<file path="src/rtl/ifetch_pkg.sv">
// Shared types for the instruction fetch unit.
// Holds the state enum, FIFO entry struct and instruction size.
package ifetch_pkg;

  localparam int unsigned INSTR_BYTES = 4;

  typedef enum logic [1:0] {
    RUN   = 2'd0,
    HALT  = 2'd1,
    FAULT = 2'd2
  } ifetch_state_e;

  typedef struct packed {
    logic [31:0] pc;
    logic [31:0] instr;
  } fetch_entry_t;

endpackage

</file>
<file path="src/rtl/ifetch_fifo.sv">
// Prefetch FIFO of fetch_entry_t; flush beats push and pop.
// Ports: clk, rst_n, i_push/i_pop/i_flush, i_data, o_full, o_empty, o_head.
module ifetch_fifo
  import ifetch_pkg::*;
#(
  parameter int unsigned FIFO_DEPTH = 2
) (
  input  logic         clk,
  input  logic         rst_n,
  input  logic         i_push,
  input  logic         i_pop,
  input  logic         i_flush,
  input  fetch_entry_t i_data,
  output logic         o_full,
  output logic         o_empty,
  output fetch_entry_t o_head
);

  localparam int unsigned AW = $clog2(FIFO_DEPTH);
  localparam int unsigned CW = AW + 1;

  fetch_entry_t   r_mem [FIFO_DEPTH];
  logic [AW-1:0]  r_wr;
  logic [AW-1:0]  r_rd;
  logic [CW-1:0]  r_cnt;
  logic           w_push;
  logic           w_pop;

  assign o_empty = (r_cnt == '0);
  assign o_full  = (r_cnt == CW'(FIFO_DEPTH));
  assign o_head  = r_mem[r_rd];
  assign w_pop   = i_pop && !o_empty;
  // A push into a full FIFO is legal only alongside a pop.
  assign w_push  = i_push && (!o_full || w_pop);

  always_ff @(posedge clk) begin
    if (w_push && !i_flush)
      r_mem[r_wr] <= i_data;
  end

  always_ff @(posedge clk or negedge rst_n) begin
    if (!rst_n) begin
      r_wr  <= '0;
      r_rd  <= '0;
      r_cnt <= '0;
    end else if (i_flush) begin
      r_wr  <= '0;
      r_rd  <= '0;
      r_cnt <= '0;
    end else begin
      if (w_push)
        r_wr <= r_wr + 1'b1;
      if (w_pop)
        r_rd <= r_rd + 1'b1;
      if (w_push && !w_pop)
        r_cnt <= r_cnt + 1'b1;
      else if (w_pop && !w_push)
        r_cnt <= r_cnt - 1'b1;
    end
  end

endmodule

</file>
<file path="src/rtl/ifetch_unit.sv">
// Instruction fetch: owns the PC, prefetches into a FIFO, serves decode.
// Ports: clk, rst_n, imem_addr/imem_data, redirect_valid/redirect_pc,
// halt_req, out_valid/out_ready/out_instr/out_pc, halted, fetch_fault.
// Optional: IFETCH_MISALIGN_TRAP_EN traps misaligned redirects into FAULT.
module ifetch_unit
  import ifetch_pkg::*;
#(
  parameter logic [31:0] RESET_PC   = 32'h0000_0000,
  parameter int unsigned FIFO_DEPTH = 2
) (
  input  logic        clk,
  input  logic        rst_n,
  output logic [31:0] imem_addr,
  input  logic [31:0] imem_data,
  input  logic        redirect_valid,
  input  logic [31:0] redirect_pc,
  input  logic        halt_req,
  output logic        out_valid,
  input  logic        out_ready,
  output logic [31:0] out_instr,
  output logic [31:0] out_pc,
  output logic        halted,
  output logic        fetch_fault
);

  logic [31:0]   r_pc;
  ifetch_state_e r_state;
  logic          r_halted;
  logic          r_fault;
  fetch_entry_t  r_last;

  logic          w_full;
  logic          w_empty;
  fetch_entry_t  w_head;
  fetch_entry_t  w_push_data;
  logic          w_pop;
  logic          w_fetch;
  logic          w_misalign;

`ifdef IFETCH_MISALIGN_TRAP_EN
  assign w_misalign = (redirect_pc[1:0] != 2'b00);
`else
  assign w_misalign = 1'b0;
`endif

  assign imem_addr   = r_pc;
  assign out_valid   = !w_empty;
  assign w_pop       = out_valid && out_ready;
  assign w_fetch     = (r_state == RUN) && !redirect_valid
                    && (!w_full || w_pop);
  assign w_push_data = '{pc: r_pc, instr: imem_data};

  // Outputs hold the last presented entry while the FIFO is empty.
  assign out_pc      = out_valid ? w_head.pc    : r_last.pc;
  assign out_instr   = out_valid ? w_head.instr : r_last.instr;
  assign halted      = r_halted;
  assign fetch_fault = r_fault;

  ifetch_fifo #(
    .FIFO_DEPTH (FIFO_DEPTH)
  ) u_fifo (
    .clk     (clk),
    .rst_n   (rst_n),
    .i_push  (w_fetch),
    .i_pop   (w_pop),
    .i_flush (redirect_valid),
    .i_data  (w_push_data),
    .o_full  (w_full),
    .o_empty (w_empty),
    .o_head  (w_head)
  );

  always_ff @(posedge clk or negedge rst_n) begin
    if (!rst_n) begin
      r_pc     <= RESET_PC;
      r_state  <= RUN;
      r_halted <= 1'b0;
      r_fault  <= 1'b0;
      r_last   <= '0;
    end else begin
      if (out_valid)
        r_last <= w_head;
      if (redirect_valid) begin
        if (w_misalign) begin
          r_state  <= FAULT;
          r_halted <= 1'b1;
          r_fault  <= 1'b1;
        end else begin
          r_pc     <= redirect_pc & ~32'h3;
          r_state  <= RUN;
          r_halted <= 1'b0;
          r_fault  <= 1'b0;
        end
      end else begin
        if (w_fetch)
          r_pc <= r_pc + 32'(INSTR_BYTES);
        if (r_state == RUN && halt_req) begin
          r_state  <= HALT;
          r_halted <= 1'b1;
        end
      end
    end
  end

endmodule

</file>
<file path="config.mk">
export PLATFORM = asap7
export DESIGN_NAME = ifetch_unit
export DESIGN_NICKNAME = d
export VERILOG_FILES = /design/src/rtl/ifetch_pkg.sv /design/src/rtl/ifetch_fifo.sv /design/src/rtl/ifetch_unit.sv
export SDC_FILE = /design/constraint.sdc
export NUM_CORES = 1
export LEC_CHECK = 0
export BUFFER_PORTS_ARGS = -buffer_cell BUFx4_ASAP7_75t_R
export CORE_ASPECT_RATIO = 1.5
export CORE_MARGIN = 2.5
export CORE_UTILIZATION = 62
export CORNER = WC
export CTS_CLUSTER_DIAMETER = 30
export DETAILED_ROUTE_END_ITERATION = 8
export PLACE_DENSITY = 0.87
export REMOVE_ABC_BUFFERS = 1
export SYNTH_ARGS = -nofsm -noshare
export SYNTH_HDL_FRONTEND = slang
export SYNTH_SLANG_ARGS = --single-unit
</file>
<file path="constraint.sdc">
# times in ps, capacitances in fF
create_clock -name clk -period 980 [get_ports clk]
set_clock_uncertainty 5 [all_clocks]
set_input_delay 147 -clock clk [delete_from_list [all_inputs] [get_ports clk]]
set_output_delay 147 -clock clk [all_outputs]
set_load 1 [all_outputs]
</file>
==> flow_summary.ini, run 1 <==
[status]
status = complete, no violations

[clock_tree]
htree_levels = 1
clock_sinks = 221
ctsResizeCount = 0
clock_path_buffers = 3
cts_tree = done
cts_setup_buffers = 0
hold_buffers = 0
numCtsBuffers = 25
root_buffer = BUFx4
clk_pin_slew_ps = 24
clk_latency_ps = 140

[setup_path]
slowest_delay_ps = 137
cp_top_family = buffers and inverters
crit_path_start = u_fifo.r_cnt[1]
cp_num_buf_inv = 3
worst-r2r-setup-slack_ps = 337
reg2reg_from = u_fifo.r_cnt[1]
path_depth = 6
crit_arrival_ps = 767
crit_required_ps = 828
crit_chain = AND2x2 > INVx2 > BUFx2 > OA211x2 > AO21x1 > BUFx4
crit_type = reg -> out
crit_path_start_kind = flip-flop
end_kind = output port
r2r_end = u_fifo.r_mem[0][2]
crit_end = out_instr[13]
crit_slowest_cell = INVx2
path_max_fanout = 49
r2r_cells = 7

[sta]
hold_violations = 0
fmax_mhz = 1090
fin_crit_ps = 919
relSlewSlack_pct = 16.2
worstMarginPinSlew_ps = 268
finalWorstSetupSlack_ps = 60.6
final.period_utilization_pct = 93.8
drv_slew = 0
rsz0062_at_grt = false
finalSetupViolCount = 0

[placement]
dp_slack_ps = 210
numPortBuffers = 160
dpl.hpwl_mm = 2.22
gp_congestion = 0.537

[die]
die_area_um2 = 413
initial_core_util_pct = 63.5
die_h_um = 23.7
std_cell_rows = 68
die_w_um = 17.4
core_um2 = 227
ioPinCount = 168

[cells_and_area]
num-fill-cells = 1196
fin_nets = 1358
diodes = 0
drive_gt1_share_pct = 28.2
area_growth_pct = 17.8

[yosys]
syn_area_um2 = 144
synthTopCellsByArea = DFFASRHQNx1 (26%), DFFHQNx1 (25%), AO21x1 (12%)
synth.ff_latch_count = 221
synth_top_area_share_pct = 25.5
yosys.area.top_type = DFFASRHQNx1
synth_cell_types = 31
avgSynthCellArea_um2 = 0.134
synth-seq-area-share_pct = 50.6
ys_warn_count = 1
synthCells = 1072

[global_routing]
grt_pass1_vias = 9469
grt_pass1_wl_mm = 5.02
overflow = 0
grt_usage_pct = 9.27
grt_max_degree = 78

[routing]
vias_per_cell = 7.15
drc = 0
drt_iter0_markers = 268
firstDrtPassIters = 4
drt-total-wl_mm = 3.25
wl_per_cell_um = 2.25
num_vias = 10317
antenna_left = 0

[power_and_ir_drop]
finalPower_mw = 0.713
p_per_area_nw_per_um2 = 4200
ir_worst_vdd_mv = 1.17
p_leak_nw = 1720

[hold_path]
hp-class = in -> async

[job]
drv_cap = 0
[cell type report]
type | count | area, µm² | area share (%)
Clock buffer | 43 | 5.74 | 3.38
Clock inverter | 2 | 0.175 | 0.103
Inverter | 170 | 7.48 | 4.40
Multi-Input combinational cell | 596 | 57.5 | 33.9
Sequential cell | 221 | 72.9 | 42.9
Tap cell | 136 | 3.97 | 2.34
Tie cell | 102 | 4.46 | 2.63
Timing Repair Buffer | 173 | 17.5 | 10.3
[kinds of logic after synthesis]
| logic type | count (synthesis) | synth area share (%) |
|---|---|---|
| DFF | 221 | 50.6 |
| and+or+nand+nor | 238 | 14.8 |
| other | 2 | 0.0607 |
| xor gates and xnor gates | 1 | 0.111 |
| AOI/OAI and AO/OA | 357 | 25.0 |
| buffers and inverters | 253 | 9.41 |
[registers in the layout, summed over array words and instances, names as in the netlist]
signal and flops:
u_fifo.r_cnt 2, halted 1, imem_addr 30, r_last 62, u_fifo.r_mem 124, u_fifo.r_rd 1, u_fifo.r_wr 1
[stage by stage]
step / instances / setup TNS, ps / util (%) / cell area (µm²) / hold slack [ps]
floorplan: 1089 / -41408 / - / 142 / 89.2
global placement: 1398 / 0 / 72.2 / 164 / 90.9
detailed placement: 1398 / 0 / 72.2 / 164 / 91.3
CTS: 1443 / 0 / 74.8 / 170 / 37.3
global route: 1443 / 0 / 74.8 / 170 / 34.0
finish: 1443 / 0 / 74.8 / 170 / 35.6
[worst min path at each step]
stage	endpoint	cells after the start
floorplan	u_fifo.r_mem[1][0]	2
global placement	u_fifo.r_mem[1][13]	2
detailed placement	u_fifo.r_mem[1][22]	2
CTS	r_last[13]	1
global route	r_last[16]	1
finish	r_last[16]	1
[placed cells by master (no fill, tap or decap), types with 19 or more instances in the layout]
master,netlist,final
AO21x1,191,191
INVx1,170,168
BUFx4,0,163
DFFHQNx1,124,124
DFFASRHQNx1,97,97
TIEHIx1,1,97
NAND2x1,95,95
OA211x2,65,65
OA21x2,64,64
NOR2x1,46,46
AND3x1,36,36
OR3x1,25,25
BUFx8,0,23
BUFx2,82,19
[layer usage]
metal	wire length, µm	global-route usage, %	part of all wire, %
M4	451	4.06	14
M6	0	0	0
M2	1060	19.3	33
M5	130	2.50	4.0
M7	0	0	0
M3	1600	19.3	49
[report_power, final]
group | switching [mW] | internal, mW
clock | 0.0703 | 0.0827
sequential | 0.0310 | 0.300
combinational | 0.0994 | 0.127
[Yosys cell counts]
master / n
OA211x2: 65
DFFASRHQNx1: 97
OR2x2: 5
OR5x1: 4
AOI221x1: 1
NOR3x1: 2
AND2x2: 8
AO32x1: 16
TIEHIx1: 1
AOI21x1: 1
XOR2x2: 1
AO221x1: 6
AO222x2: 3
NAND2x1: 95
DFFHQNx1: 124
INVx1: 170
BUFx6f: 1
AO21x1: 191
AO22x1: 4
TIELOx1: 1
AO211x2: 1
OA21x2: 64
AND3x1: 36
OAI21x1: 1
OA221x2: 1
OR4x1: 14
OR3x1: 25
BUFx2: 82
AOI211x1: 3
NOR2x1: 46
AND4x1: 3
No activity file was read; power rests on OpenSTA's default activity.
==> inputs of run 2 (changes only) <==
CTS_BUF_LIST = BUFx4_ASAP7_75t_R BUFx8_ASAP7_75t_R BUFx16f_ASAP7_75t_R   (was unset)
==> run 2 against run 1 <==
  * Worst hold slack got worse by 0.38 ps
  * Utilization grew 0.27 points
  * Via count is 0.64% higher
  * Final area is 0.36% higher
  * Clock power grew 9%
  * Register-to-register slack better by 4 ps
  * Worst setup slack gained 1.2 ps
  * Sequential share of layout area is 0.15 points lower
  * Critical endpoint unchanged
  * Largest power group unchanged
==> flow_summary.ini, run 2 (same netlist as run 1, synthesis figures left out) <==
[clock_tree]
hold_buffers = 0
clk_latency_ps = 140
numCtsBuffers = 25
htree_levels = 1
clock_path_buffers = 3
clock_sinks = 221
ctsResizeCount = 0
root_buffer = BUFx4
cts_setup_buffers = 0
clk_pin_slew_ps = 23
cts_tree = done

[die]
std_cell_rows = 68
die_w_um = 17.4
die_h_um = 23.7
core_um2 = 227
ioPinCount = 168
initial_core_util_pct = 63.5
die_area_um2 = 413

[setup_path]
crit_path_start = u_fifo.r_cnt[1]
end_kind = output port
path_max_fanout = 49
worst-r2r-setup-slack_ps = 342
crit_type = reg -> out
slowest_delay_ps = 137
crit_slowest_cell = INVx2
crit_path_start_kind = flip-flop
crit_arrival_ps = 766
crit_chain = AND2x2 > INVx2 > BUFx2 > OA211x2 > AO21x1 > BUFx4
crit_required_ps = 828
reg2reg_from = u_fifo.r_cnt[1]

[cells_and_area]
multi_input_area_um2 = 57.5
area_growth_pct = 18.3
fin_cells = 1443
num-fill-cells = 1193
final_cell_mix = AO21x1 (191), BUFx4 (176), INVx1 (168)
largest_reg_flops = 124
diodes = 0
fin_nets = 1358
seq_area_um2 = 72.9
final_common_cell = AO21x1
largest_register = u_fifo.r_mem
drive_gt1_share_pct = 28.2

[routing]
wl_per_cell_um = 2.27
antenna_left = 0
num_vias = 10383
firstDrtPassIters = 4
drc = 0
drt_iter0_markers = 287
vias_per_cell = 7.20
drt-total-wl_mm = 3.28

[sta]
worst_hold_slack_ps = 35.2
relSlewSlack_pct = 16.7
final.period_utilization_pct = 93.7
worstMarginPinSlew_ps = 266
hold_violations = 0
fin_crit_ps = 918
finalSetupViolCount = 0
rsz0062_at_grt = false
finalWorstSetupSlack_ps = 61.8
drv_slew = 0
fmax_mhz = 1090

[power_and_ir_drop]
internal_power_mw = 0.523
p_sw_share_pct = 27.7
p_per_area_nw_per_um2 = 4260
combPwrFrac_pct = 31.4
ir_worst_vdd_mv = 1.15
p_sw_mw = 0.202
clkPwrFrac_pct = 22.9
p_leak_nw = 1740
sequentialPowerShare_pct = 45.6

[placement]
placedCellCount = 1398
dpl.hpwl_mm = 2.22
gp_congestion = 0.537
numPortBuffers = 160
dp_slack_ps = 210

[global_routing]
grt_pass1_vias = 9439
overflow = 0
grt_pass1_wl_mm = 5.03
grt_max_degree = 78
grt_usage_pct = 9.30

[job]
drv_cap = 0

[hold_path]
hp-class = in -> async

[status]
status = complete, no violations
[run 2: layout make-up]
| type | instances | area share (%) |
|---|---|---|
| clock buffers | 43 | 3.73 |
| multi-input cells | 596 | 33.8 |
| tie cells | 102 | 2.62 |
| flip-flops and latches | 221 | 42.8 |
| inverters | 170 | 4.39 |
| repair buffers | 173 | 10.3 |
| clock inverters | 2 | 0.103 |
| well taps | 136 | 2.33 |
[run 2: path summary, 6_finish.rpt]
check	cells past startpoint	end
max reg2reg	7	u_fifo.r_mem[0][4]
min reg2reg	2	u_fifo.r_mem[1][25]
min	1	r_last[16]
max	6	out_instr[13]
max in group asynchronous	2	u_fifo.r_cnt[0]
min in group clk	2	u_fifo.r_mem[0][6]
[run 2: layer usage]
layer | global-route usage, % | vias to the layer above | routed length, µm
M1 | - | 3905 | -
M2 | 19.3 | 5661 | 1080
M3 | 19.4 | 700 | 1630
M4 | 3.94 | 117 | 440
M5 | 2.51 | 0 | 129
M6 | 0 | 0 | 0
M7 | 0 | - | 0
[run 2: worst max-delay path: cells and delay by family (launching register included)]
| family | cells | cell delay, ps |
|---|---|---|
| buffers and inverters | 3 | 276 |
| AOI/OAI and AO/OA | 2 | 111 |
| and+or+nand+nor | 1 | 111 |
| DFF | 1 | 123 |
[run 2: power groups by stage]
stage	Sequential [mW]	Clock [mW]	Combinational, mW
final	0.332	0.167	0.228
after global routing	0.335	0.174	0.242
after CTS	0.332	0.167	0.230
after detailed placement	0.337	0	0.228
after global placement	0.336	0	0.226
after floorplan	0.336	0	0.155
[run 2: through the flow]
step                      setup TNS [ps]  util (%)  cell area, µm²  power [mW]
after floorplan                   -41408         -             142       0.491
after global placement                 0      72.2             164       0.561
after detailed placement               0      72.2             164       0.566
after CTS                              0      75.1             170       0.729
after global routing                   0      75.1             170       0.750
final                                  0      75.1             170       0.727
==> inputs of run 3 (changes only) <==
CELL_PAD_IN_SITES_DETAIL_PLACEMENT = 1   (was unset)
CELL_PAD_IN_SITES_GLOBAL_PLACEMENT = 1   (was unset)
CORE_UTILIZATION = 40   (was 62)
PLACE_DENSITY = 0.73   (was 0.87)
==> run 3 against run 2 <==
  * Maximum frequency rose by 26%
  * Sequential share of layout area decreased by 0.10 points
  * Die area is 40% higher
  * Worst setup slack better by 190 ps
  * Register-to-register slack gained 18 ps
  * Critical path depth decreased by 1
  * Global-route usage shrank 1.9 points
  * Clock power about the same
  * First-iteration DRC count shrank 21%
  * Worst hold slack better by 33 ps
  * Via count fell by 1.1%
  * Critical path type unchanged
  * Highest routed layer unchanged
==> flow_summary.ini, run 3 (same netlist as run 1, synthesis figures left out) <==
[cells_and_area]
fin_cells = 1452
drive_gt1_share_pct = 26.8
area_growth_pct = 18.5
largest_reg_flops = 124
diodes = 0
largest_register = u_fifo.r_mem
final_cell_mix = AO21x1 (191), INVx1 (168), BUFx4 (160)
fin_nets = 1343
final_common_cell = AO21x1
fin_util_pct = 48.2
fin_area_um2 = 171

[die]
die_h_um = 28.2
core_um2 = 354
ioPinCount = 168
std_cell_rows = 85
initial_core_util_pct = 40.7
die_w_um = 20.5
die_area_um2 = 579

[power_and_ir_drop]
combPwrFrac_pct = 31.3
ir_worst_vdd_mv = 1.98
clkPwrFrac_pct = 23.3
p_sw_mw = 0.206
p_sw_share_pct = 28.2
p_leak_nw = 1740
sequentialPowerShare_pct = 45.4
p_per_area_nw_per_um2 = 4270
finalPower_mw = 0.730
internal_power_mw = 0.522

[clock_tree]
hold_buffers = 0
numCtsBuffers = 14
clk_latency_ps = 118
clk_pin_slew_ps = 27
ctsResizeCount = 0
htree_levels = 1
cts_setup_buffers = 0
cts_tree = done
clock_sinks = 221
clock_path_buffers = 3
root_buffer = BUFx8

[placement]
placedCellCount = 1428
numPortBuffers = 160
placed_area_um2 = 165
dp_slack_ps = 294
dpl.hpwl_mm = 2.42
gp_congestion = 0.544

[routing]
wl_m2_mm = 1.41
drt_iter0_markers = 227
drt-total-wl_mm = 3.65
num_vias = 10271
m4WireLength_um = 394
vias_per_cell = 7.07
firstDrtPassIters = 4
drc = 0
antenna_left = 0
wl_per_cell_um = 2.52
wl_m3_mm = 1.70

[sta]
fin_crit_ps = 729
hold_violations = 0
fin_tns_setup_ps = 0
drv_slew = 0
relSlewSlack_pct = 23.7
worst_hold_slack_ps = 68.4
final.period_utilization_pct = 74.4
worstMarginPinSlew_ps = 244
fmax_mhz = 1370
finalWorstSetupSlack_ps = 251
finalSetupViolCount = 0
rsz0062_at_grt = false

[setup_path]
crit_slowest_cell = DFFASRHQNx1
crit_arrival_ps = 577
crit_path_start_kind = flip-flop
cp_num_buf_inv = 2
crit_chain = AND2x2 > INVx3 > OA211x2 > AO21x1 > BUFx4
path_max_fanout = 65
crit_type = reg -> out
cp_top_family = compound AO/OA/AOI/OAI gates
crit_required_ps = 828
end_kind = output port
slowest_delay_ps = 126

[global_routing]
grt_usage_pct = 7.37
grt_max_degree = 96
grt_pass1_wl_mm = 5.48
overflow = 0
grt_pass1_vias = 9855

[status]
status = complete, no violations

[job]
drv_cap = 0

[hold_path]
hp-class = in -> reg
[run 3: changes by cell type in the layout (fill, tap and decap cells not counted)]
cell,before,now
BUFx8,27,6
CKINVDCx10,0,1
BUFx4,176,160
BUFx16f,0,14
BUFx5,3,5
BUFx3,3,1
INVx3,2,4
BUFx6f,1,2
INVx5,1,0
BUFx2,6,1
[run 3: path summary, 6_finish.rpt]
kind	from	endpoint	slack, ps	depth (start not counted)
setup reg to reg	u_fifo.r_cnt[1]	u_fifo.r_mem[1][41]	360	5
hold / removal	imem_data[17]	u_fifo.r_mem[0][17]	68	2
max in group asynchronous	rst_n	r_last[35]	687	2
setup / recovery	u_fifo.r_cnt[0]	out_instr[19]	251	5
min in group asynchronous	rst_n	r_last[19]	77	1
hold reg to reg	u_fifo.r_mem[1][28]	u_fifo.r_mem[1][28]	91	2
[run 3: cell type report]
| cell class | instances | area (µm²) |
|---|---|---|
| Fill cell | 2344 | 184 |
| Sequential cell | 221 | 72.9 |
| Multi-Input combinational cell | 596 | 57.5 |
| Timing Repair Buffer | 169 | 17.4 |
| Inverter | 170 | 7.49 |
| Clock buffer | 20 | 5.54 |
| Tap cell | 170 | 4.96 |
| Tie cell | 102 | 4.46 |
| Clock inverter | 4 | 0.554 |
[run 3: metal layers]
layer / up-vias / track usage, % / share of wire (%)
M2: 5839 / 16.1 / 39
M5: 0 / 2.09 / 3.9
M7: - / 0 / 0
M6: 0 / 0 / 0
M4: 95 / 3.32 / 11
M3: 472 / 14.5 / 47
M1: 3865 / - / -
[run 3: power by group through the flow]
stage | sequential (mW) | clock, mW | combinational [mW]
3_5_place_dp | 0.337 | 0 | 0.231
5_1_grt | 0.335 | 0.179 | 0.244
3_3_place_gp | 0.336 | 0 | 0.228
6_report | 0.331 | 0.170 | 0.228
2_1_floorplan | 0.336 | 0 | 0.155
4_1_cts | 0.331 | 0.173 | 0.233
